File: config.mk
export PLATFORM = ihp-sg13g2
export DESIGN_NAME = winograd_tile_feeder
export DESIGN_NICKNAME = d
export VERILOG_FILES = /design/src/rtl/winograd_pkg.sv /design/src/rtl/wino_line_buffer.sv /design/src/rtl/winograd_tile_feeder.sv
export SDC_FILE = /design/constraint.sdc
export NUM_CORES = 2
export LEC_CHECK = 0
export ABC_AREA = 1
export BUFFER_PORTS_ARGS = -buffer_cell sg13g2_buf_1
export CORE_MARGIN = 25
export CORE_UTILIZATION = 45
export DETAILED_ROUTE_END_ITERATION = 8
export MAX_ROUTING_LAYER = Metal4
export REMOVE_ABC_BUFFERS = 1
export SYNTH_ARGS = -nofsm -noshare
export SYNTH_HDL_FRONTEND = slang
export SYNTH_SLANG_ARGS = --single-unit
File: constraint.sdc
create_clock -name clk -period 1.64 [get_ports clk]
set_input_delay 0.164 -clock clk [delete_from_list [all_inputs] [get_ports clk]]
set_output_delay 0.164 -clock clk [all_outputs]
set_load 0.05 [all_outputs]
File: src/rtl/winograd_pkg.sv
// Shared constants and state encoding for the Winograd F(2x2,3x3) input path.
package winograd_pkg;
    localparam int DATA_W_DEF = 32;
    localparam int TILE       = 4;
    localparam int STRIDE     = 2;
    localparam int OUT_TILE   = 2;

    typedef enum logic {
        FILL = 1'b0,
        EMIT = 1'b1
    } feeder_state_t;
endpackage

File: src/rtl/wino_line_buffer.sv
// Four-row circular line buffer: single pixel write, four-row column read rotated by base slot.
module wino_line_buffer
    import winograd_pkg::*;
#(
    parameter int DATA_W = DATA_W_DEF,
    parameter int IMG_W  = 8,
    parameter int COL_W  = $clog2(IMG_W)
) (
    input  logic                         clk,
    input  logic                         wr_en,
    input  logic [1:0]                   wr_slot,
    input  logic [COL_W-1:0]             wr_col,
    input  logic [DATA_W-1:0]            wr_data,
    input  logic [COL_W-1:0]             rd_col,
    input  logic [1:0]                   rd_base,
    output logic [TILE-1:0][DATA_W-1:0]  rd_data
);
    logic [DATA_W-1:0] mem_reg [TILE][IMG_W];

    // Contents are don't-care after reset, so the array carries no reset.
    always_ff @(posedge clk) begin
        if (wr_en) begin
            mem_reg[wr_slot][wr_col] <= wr_data;
        end
    end

    generate
        for (genvar gi = 0; gi < TILE; gi++) begin : g_rd
            logic [1:0] slot;
            assign slot        = rd_base + 2'(gi);
            assign rd_data[gi] = mem_reg[slot][rd_col];
        end
    endgenerate
endmodule

File: src/rtl/winograd_tile_feeder.sv
// Raster pixel stream to overlapping 4x4 stride-2 tiles, emitted one 4-row column per cycle.
module winograd_tile_feeder
    import winograd_pkg::*;
#(
    parameter int DATA_W = DATA_W_DEF,
    parameter int IMG_W  = 8,
    parameter int IMG_H  = 8
) (
    input  logic                     clk,
    input  logic                     rst,
    input  logic signed [DATA_W-1:0] in_pix,
    input  logic                     in_valid,
    output logic                     in_ready,
    output logic signed [DATA_W-1:0] r1_x,
    output logic signed [DATA_W-1:0] r2_x,
    output logic signed [DATA_W-1:0] r3_x,
    output logic signed [DATA_W-1:0] r4_x,
    output logic                     out_valid,
    output logic                     tile_start,
    output logic [1:0]               out_col,
    output logic                     frame_done
);
    localparam int COL_W = $clog2(IMG_W);
    localparam int ROW_W = $clog2(IMG_H);
    localparam int NT    = (IMG_W - 2) / STRIDE;
    localparam int NB    = (IMG_H - 2) / STRIDE;

    feeder_state_t              state_reg, state_next;
    logic [COL_W-1:0]           col_reg, col_next;
    logic [ROW_W-1:0]           row_reg, row_next;
    logic [ROW_W-1:0]           band_reg, band_next;
    logic [1:0]                 base_reg, base_next;
    logic [COL_W-1:0]           tile_reg, tile_next;
    logic [1:0]                 k_reg, k_next;
    logic                       in_ready_reg, in_ready_next;
    logic                       out_valid_reg, out_valid_next;
    logic                       tile_start_reg, tile_start_next;
    logic                       frame_done_reg, frame_done_next;
    logic [TILE-1:0][DATA_W-1:0] data_reg, data_next, rd_data;

    logic             accept;
    logic             last_pix;
    logic             load;
    logic [COL_W-1:0] rd_col;
    logic [ROW_W-1:0] need_row;

    wino_line_buffer #(
        .DATA_W (DATA_W),
        .IMG_W  (IMG_W),
        .COL_W  (COL_W)
    ) u_lb (
        .clk     (clk),
        .wr_en   (accept),
        .wr_slot (row_reg[1:0]),
        .wr_col  (col_reg),
        .wr_data (in_pix),
        .rd_col  (rd_col),
        .rd_base (base_reg),
        .rd_data (rd_data)
    );

    // Bottom row of band b is 2b+3; its last pixel releases the band.
    assign need_row  = ROW_W'(int'(band_reg) * STRIDE + TILE - 1);
    assign data_next = load ? rd_data : data_reg;

    always_comb begin
        state_next      = state_reg;
        col_next        = col_reg;
        row_next        = row_reg;
        band_next       = band_reg;
        base_next       = base_reg;
        tile_next       = tile_reg;
        k_next          = k_reg;
        in_ready_next   = in_ready_reg;
        out_valid_next  = 1'b0;
        tile_start_next = 1'b0;
        frame_done_next = 1'b0;
        load            = 1'b0;
        rd_col          = '0;
        accept          = in_valid && in_ready_reg && (state_reg == FILL);
        last_pix        = accept && (col_reg == COL_W'(IMG_W - 1)) && (row_reg == need_row);

        case (state_reg)
            FILL: begin
                in_ready_next = 1'b1;
                if (accept) begin
                    if (col_reg == COL_W'(IMG_W - 1)) begin
                        col_next = '0;
                        row_next = (row_reg == ROW_W'(IMG_H - 1)) ? '0 : row_reg + ROW_W'(1);
                    end else begin
                        col_next = col_reg + COL_W'(1);
                    end
                end
                // Column 0 is loaded on the same edge so the band starts with no bubble.
                if (last_pix) begin
                    state_next    = EMIT;
                    in_ready_next = 1'b0;
                    load          = 1'b1;
                    tile_next     = '0;
                    k_next        = '0;
                end
            end
            EMIT: begin
                in_ready_next = 1'b0;
                if (k_reg == 2'(TILE - 1) && tile_reg == COL_W'(NT - 1)) begin
                    state_next    = FILL;
                    in_ready_next = 1'b1;
                    if (band_reg == ROW_W'(NB - 1)) begin
                        frame_done_next = 1'b1;
                        band_next       = '0;
                        base_next       = '0;
                        row_next        = '0;
                        col_next        = '0;
                    end else begin
                        band_next = band_reg + ROW_W'(1);
                        base_next = base_reg + 2'(STRIDE);
                    end
                end else begin
                    load = 1'b1;
                    if (k_reg == 2'(TILE - 1)) begin
                        tile_next = tile_reg + COL_W'(1);
                        k_next    = '0;
                    end else begin
                        k_next = k_reg + 2'd1;
                    end
                end
            end
            default: state_next = FILL;
        endcase

        if (load) begin
            rd_col          = COL_W'(int'(tile_next) * STRIDE + int'(k_next));
            out_valid_next  = 1'b1;
            tile_start_next = (k_next == 2'd0);
        end
    end

    always_ff @(posedge clk or negedge rst) begin
        if (!rst) begin
            state_reg      <= FILL;
            col_reg        <= '0;
            row_reg        <= '0;
            band_reg       <= '0;
            base_reg       <= '0;
            tile_reg       <= '0;
            k_reg          <= '0;
            in_ready_reg   <= 1'b0;
            out_valid_reg  <= 1'b0;
            tile_start_reg <= 1'b0;
            frame_done_reg <= 1'b0;
            data_reg       <= '0;
        end else begin
            state_reg      <= state_next;
            col_reg        <= col_next;
            row_reg        <= row_next;
            band_reg       <= band_next;
            base_reg       <= base_next;
            tile_reg       <= tile_next;
            k_reg          <= k_next;
            in_ready_reg   <= in_ready_next;
            out_valid_reg  <= out_valid_next;
            tile_start_reg <= tile_start_next;
            frame_done_reg <= frame_done_next;
            data_reg       <= data_next;
        end
    end

    assign in_ready   = in_ready_reg;
    assign r1_x       = data_reg[0];
    assign r2_x       = data_reg[1];
    assign r3_x       = data_reg[2];
    assign r4_x       = data_reg[3];
    assign out_valid  = out_valid_reg;
    assign tile_start = tile_start_reg;
    assign out_col    = k_reg;
    assign frame_done = frame_done_reg;
endmodule
Word level (Yosys, flattened, before mapping)
Memory sizes are Yosys's and may differ from the RTL's.
Cells that the tools add are included.
{"block": "classes", "div": 0, "n_bitwise": 3, "mul": 0, "n_reduce_logical": 10, "addsub": 11, "eq_ne": 10, "magnitude_cmp": 3, "n_mux": 47, "shifts": 0}
{"op": "$bmux 32 s3", "n": 4}
{"op": "$mux 32", "n": 9}
{"op": "$mux 256", "n": 1}
{"op": "$demux 32 s3", "n": 1}
{"op": "$mux 3", "n": 12}
{"op": "$pmux 3 s2", "n": 3}
{"op": "$add 3x1->3 const B", "n": 4}
{"op": "$mux 1", "n": 10}
{"op": "$ge 4x4->1 const B", "n": 2}
{"op": "$mux 2", "n": 4}
{"op": "$not 3->4", "n": 2}
{"op": "$eq 3x2->1 const B", "n": 2}
{"op": "$eq 3x3->1 const B", "n": 2}
{"op": "$logic_and 1x1->1", "n": 6}
{"op": "$ne 2x1->1 const B", "n": 3}
{"op": "$add 2x1->2 const B", "n": 2}
{"op": "$add 2x2->2 const B", "n": 2}
{"op": "$lt 4x1->1 const B", "n": 1}
{"op": "$pmux 1 s2", "n": 2}
{"op": "$pmux 2 s2", "n": 1}
{"op": "$reduce_and 4->1", "n": 1}
{"op": "$add 3x2->3", "n": 1}
{"op": "$add 3x3->3 const B", "n": 1}
{"op": "$eq 3x3->1", "n": 1}
{"op": "7 further kinds", "n": 7}
{"block": "totals", "romBits": 0, "input_bits": 35, "latchBits": 0, "mem_bits_rw": 1024, "output_inout_bits": 134, "ff_bits": 149, "memories": 1, "elab_cells": 100}
{"name": "u_lb.mem_reg", "words": 4, "word_bits": 256, "rd": 4, "rd_ports_with_merged_regs": 0, "wr": 1, "line": "wino_line_buffer.sv:18", "rtl": "logic [DATA_W-1:0] mem_reg [TILE][IMG_W];"}

Longest topological paths before layout
{"block": "logic_depth", "word_depth": 12, "ltp_mapped": 21, "depth_no_buf": 16}

Hierarchy
From an unflattened synthesis, not the netlist that was laid out.
{"block": "unflattened", "hier_cells": 10302, "area_unflattened_um2": 142911.2}
{"module": "wino_line_buffer", "seq_area_each_um2": 50164.5, "area_per_inst_um2": 131861.5, "cells_per_inst": 9913, "n_inst": 1}
{"module": "winograd_tile_feeder", "seq_area_each_um2": 7201.4, "area_per_inst_um2": 11049.7, "cells_per_inst": 389, "n_inst": 1}

Worst setup path before layout
OpenSTA, ideal clock, no wires.
{"block": "synth_path", "path_kind": "register -> register", "from": "register out_valid (netlist name)", "to": "register data_reg, in the netlist r2_x[0]", "setup_ns": 0.118, "path_slack_ns": -0.106, "stages_incl_launch_ff": 19, "path_buffers": 6, "arrival_ns": 1.628, "synth_period_minus_slack_ns": 1.746, "t_required_ns": 1.522, "path_cell_list": "dfrbpq_1 buf_8 inv_2 nor2_1 nand2_1 o21ai_1 nand4_1 nand2_2 buf_8 nand2_2 buf_8 buf_16 buf_16 buf_8 nand2_2 nand3_1 nand3_1 nand3_1 nand2_1"}
{"item": "end signal, assigned", "line": "winograd_tile_feeder.sv:164", "rtl": "data_reg <= data_next;"}
{"item": "end, declared", "line": "winograd_tile_feeder.sv:39", "rtl": "logic [TILE-1:0][DATA_W-1:0] data_reg, data_next, rd_data;"}

Worst setup path after layout
{"block": "layout_path", "from": "register band_reg[0]", "to": "register data_reg, in the netlist r1_x[19]"}
{"block": "layout_via", "elab_chain_len": 12, "elab_cells_between_ends": 16, "classes_between": "add/sub (3); eq/ne (1); mux (10); bitwise (1); reduce/logical (1)"}
{"item": "start, declared", "line": "winograd_tile_feeder.sv:31", "rtl": "logic [ROW_W-1:0] band_reg, band_next;"}
{"item": "start signal, assigned", "line": "winograd_tile_feeder.sv:156", "rtl": "band_reg <= band_next;"}
{"item": "$add 3x3->3 *", "line": "winograd_tile_feeder.sv:63", "rtl": "assign need_row = ROW_W'(int'(band_reg) * STRIDE + TILE - 1);"}
{"item": "$sub 3x1->3 *", "line": "winograd_tile_feeder.sv:63"}
{"item": "$eq 3x3->1 *", "line": "winograd_tile_feeder.sv:81", "rtl": "last_pix = accept && (col_reg == COL_W'(IMG_W - 1)) && (row_reg == need_row);"}
{"item": "$logic_and 1x1->1 *", "line": "winograd_tile_feeder.sv:81"}
{"item": "$mux 2 or $mux 3 (tied branches)", "line": "winograd_tile_feeder.sv:95", "rtl": "if (last_pix) begin"}
{"item": "$pmux 2 s2 or $pmux 3 s2 (tied branches)", "line": "winograd_tile_feeder.sv:83", "rtl": "case (state_reg)"}
{"item": "$add 3x2->3", "line": "winograd_tile_feeder.sv:132", "rtl": "rd_col = COL_W'(int'(tile_next) * STRIDE + int'(k_next));"}
{"item": "$mux 3", "line": "winograd_tile_feeder.sv:131", "rtl": "if (load) begin"}
{"item": "$not 3->4 (implied by the code)", "line": "wino_line_buffer.sv:31", "rtl": "assign rd_data[gi] = mem_reg[slot][rd_col];"}
{"item": "$bmux 32 s3", "line": "wino_line_buffer.sv:31"}
{"item": "$mux 32 (implied by the code) (2 in a row)", "line": "wino_line_buffer.sv:31"}
Every way passes the cells marked *; elsewhere a longest branch is shown, timed or not. The select of a mux whose other input is x is not followed.
A chain may end at the register's enable or synchronous reset.

==> reports/metrics.csv <==
metric,value,unit
# clock sinks,1171,
GRT Total Usage,0.160,
Synth warnings,1,
Synth cell types,25,
Non-Filler Instances,11307,
global routing's busiest layer,Metal2,
"Buf+Inv Stages, Crit Path",5,
Critical Path RT,1.95,ns
f_max,515,MHz
GPL Wtd Cong,0.614,
post-synthesis xor/xnor area fraction,0.000477,
layout overhead on the synthesized area,30.6,%
HP Class,in -> reg,
Synth Register Bits,1171,
global routing usage on Metal2,0.272,
initial core utilization,0.452,
Worst VDD drop,36.9,mV
Critical Path Max Stage Delay,0.33,ns
share of cells above drive strength 1,0.122,
Area contributors post-synth,"dfrbpq_1, nand2_1, o21ai_1",
vias in the first global route,64688,
final worst path period need,1.94,ns
Ports,169,
RSZ-0062 raised after global routing,true,
Crit path arrival time,2.25,ns
leading area contributor after synthesis,dfrbpq_1,
Layout Skew,0.0319,ns
critical path's slowest cell,nand3_1,
hold_sp,in_pix[10],
DR WL/cell,27.2,µm
Final nets,11330,
simple-gate share of the synthesized area,0.268,
CP top delay family,simple AND/OR/NAND/NOR gates,
CP Launch Type,flip-flop,
CP Max Fanout,8,
pwr/cell area,816,nW/µm²
Post-Route WL,307000,µm
Post-Syn Area,122000,µm²
diode count,0,
die area,325000,µm²
run status,finished with violations,
first-pass GRT wire length,456000,µm
Worst-Margin Slew,0.444,ns
Via Count,67312,
R2R Path Start,band_reg[0],
GR Util Metal4,0.00828,
part of the cycle the worst path needs,1.18,
CTS tree,built,
core area,269000,µm²
# Max-Cap Violations,0,
largest net degree at the start of global routing,17,
IO buf count,168,
initial antenna violation count,4,
Hold Slack,0.102,ns
Slew headroom,0.823,
sequential share of the synthesized area,0.472,
TritonCTS Buffers,196,
Post-DRT Antenna Nets,0,
DR pass1 iterations,5,
Root Buffer,buf_16,
DRT iter0 DRCs,4452,
Metal3 global-route usage,0.193,
Inst Count DP,10962,
failing checks,"max-fanout violations, negative setup slack",
Core Rows,137,
Via-to-Cell Ratio,5.95,
grt total ovfl,0,
Die X,570,µm
setup ws final,-0.303,ns
Tapcells,0,
Compound-Gate Fraction of Synth Area,0.164,
post-synthesis mux area share,0,
post-layout util,0.591,
max reg flops,1024,
final-report hold violation count,0,
R2R Setup Slk,-0.30,ns
DRC errors left,0,
Main synth FF type,dfrbpq_1,
worst skew pair latency,0.45,ns
"Critical Path, Cell by Cell",inv_1 -> nor2_1 -> nor2_1 -> nor2_2 -> nand2_2 -> buf_1 -> nand4_1 -> nand2_2 -> nand2_2 -> buf_2 -> buf_8 -> buf_16 -> nand2_1 -> nand3_1 -> nand3_1 -> nand3_1 -> nand2_1,
Mapped Avg Cell Area,13.6,µm²
HPWL Detailed,235000,µm
clk buf depth,4,
critical path class,reg -> reg,
CP startpoint,band_reg[0],
main combinational cell family by area after synthesis,simple AND/OR/NAND/NOR gates,
Pleak,8030,nW
die height,570,µm
max-fanout violation count,1,
CP Capture Type,flip-flop,
Synth Instances,8970,
clk slew on worst S/H paths,0.03,ns
top cell type's share of synthesized area,0.472,
max-slew violations,0,
"count leader, synth",nand2_1,
final setup fails,159,
H-tree levels,5,
Post-synth top cells,"nand2_1, o21ai_1, nand3_1",
-- worst reg2reg max path, stage delays in order, from the launching register on --
cell and delay, ns:
dfrbpq_2 0.21, inv_1 0.07, nor2_1 0.05, nor2_1 0.08, nor2_2 0.06, nand2_2 0.05
buf_1 0.09, nand4_1 0.13, nand2_2 0.10, nand2_2 0.10, buf_2 0.11, buf_8 0.09
buf_16 0.09, nand2_1 0.04, nand3_1 0.08, nand3_1 0.05, nand3_1 0.33, nand2_1 0.08
-- timing repair --
item                                    4_1_cts  5_1_grt
endpoints found under the hold margin        26        0
hold buffers                                 22        0
gates resized for setup                     196      511
setup buffers                                36       97
pin swaps                                   101      232
endpoints found under the setup margin      647      607
-- final timing paths --
check / to / depth (start not counted)
max: r1_x[19] / 17
min: u_lb.mem_reg[1][74] / 3
max reg2reg: r1_x[19] / 17
min reg2reg: r4_x[21] / 2
max in group asynchronous: r1_x[2] / 5
min in group asynchronous: r2_x[23] / 4
-- layer usage --
metal | vias up | wire length, µm
Metal5 | - | 0
Metal4 | 0 | 17600
Metal3 | 2361 | 138000
Metal2 | 30924 | 152000
Metal1 | 34027 | -
-- stage by stage --
step            TNS, ns  power (W)  cell area (µm²)  setup slack (ns)
2_1_floorplan  -5124.64     0.0822           121000            -48.84
3_3_place_gp     -89.91     0.0970           142000            -0.421
3_5_place_dp    -105.29     0.0984           142000            -0.725
4_1_cts          -19.47      0.127           153000            -0.212
5_1_grt          -57.26      0.136           159000            -0.382
6_report         -23.47      0.130           159000            -0.303
-- report_power, final --
part	switching [W]	internal, W
clock network	0.00939	0.0186
registers	0.00498	0.0540
logic	0.0250	0.0177
total	0.0393	0.0903
-- cell usage in the layout, fill, tap and decap left out --
| cell type | count |
|---|---|
| a21o_1 | 4 |
| a21oi_1 | 108 |
| a21oi_2 | 45 |
| a22oi_1 | 6 |
| buf_1 | 1016 |
| buf_16 | 394 |
| buf_2 | 284 |
| buf_4 | 148 |
| buf_8 | 304 |
| dfrbpq_1 | 1167 |
| dfrbpq_2 | 4 |
| dlygate4sd3_1 | 22 |
| inv_1 | 571 |
| inv_2 | 3 |
| inv_4 | 2 |
| inv_8 | 2 |
| nand2_1 | 2749 |
| nand2_2 | 178 |
| nand2b_1 | 3 |
| nand3_1 | 1177 |
| nand4_1 | 1 |
| nor2_1 | 40 |
| nor2_2 | 7 |
| nor2b_2 | 1 |
| nor3_1 | 3 |
| nor3_2 | 4 |
| o21ai_1 | 2036 |
| tiehi | 1024 |
| xnor2_1 | 3 |
| xor2_1 | 1 |
-- final cells by class --
class / instances / area (µm²)
flip-flops and latches: 1171 / 57400
multi-input cells: 6366 / 53400
tie cells: 1024 / 7430
repair buffers: 1958 / 28000
clock buffers: 210 / 9530
fillers: 14301 / 110000
inverters: 578 / 3190
-- cells by family (layout without fill, tap and decap cells) --
| logic type | after synthesis | after routing |
|---|---|---|
| AND/OR/NAND/NOR | 4163 | 4163 |
| AO/OA/AOI/OAI | 2199 | 2199 |
| buffers and inverters | 1432 | 2746 |
| flip-flops | 1171 | 1171 |
| XOR/XNOR | 4 | 4 |
| other | 1 | 1024 |
(Power assumes the default switching activity.)
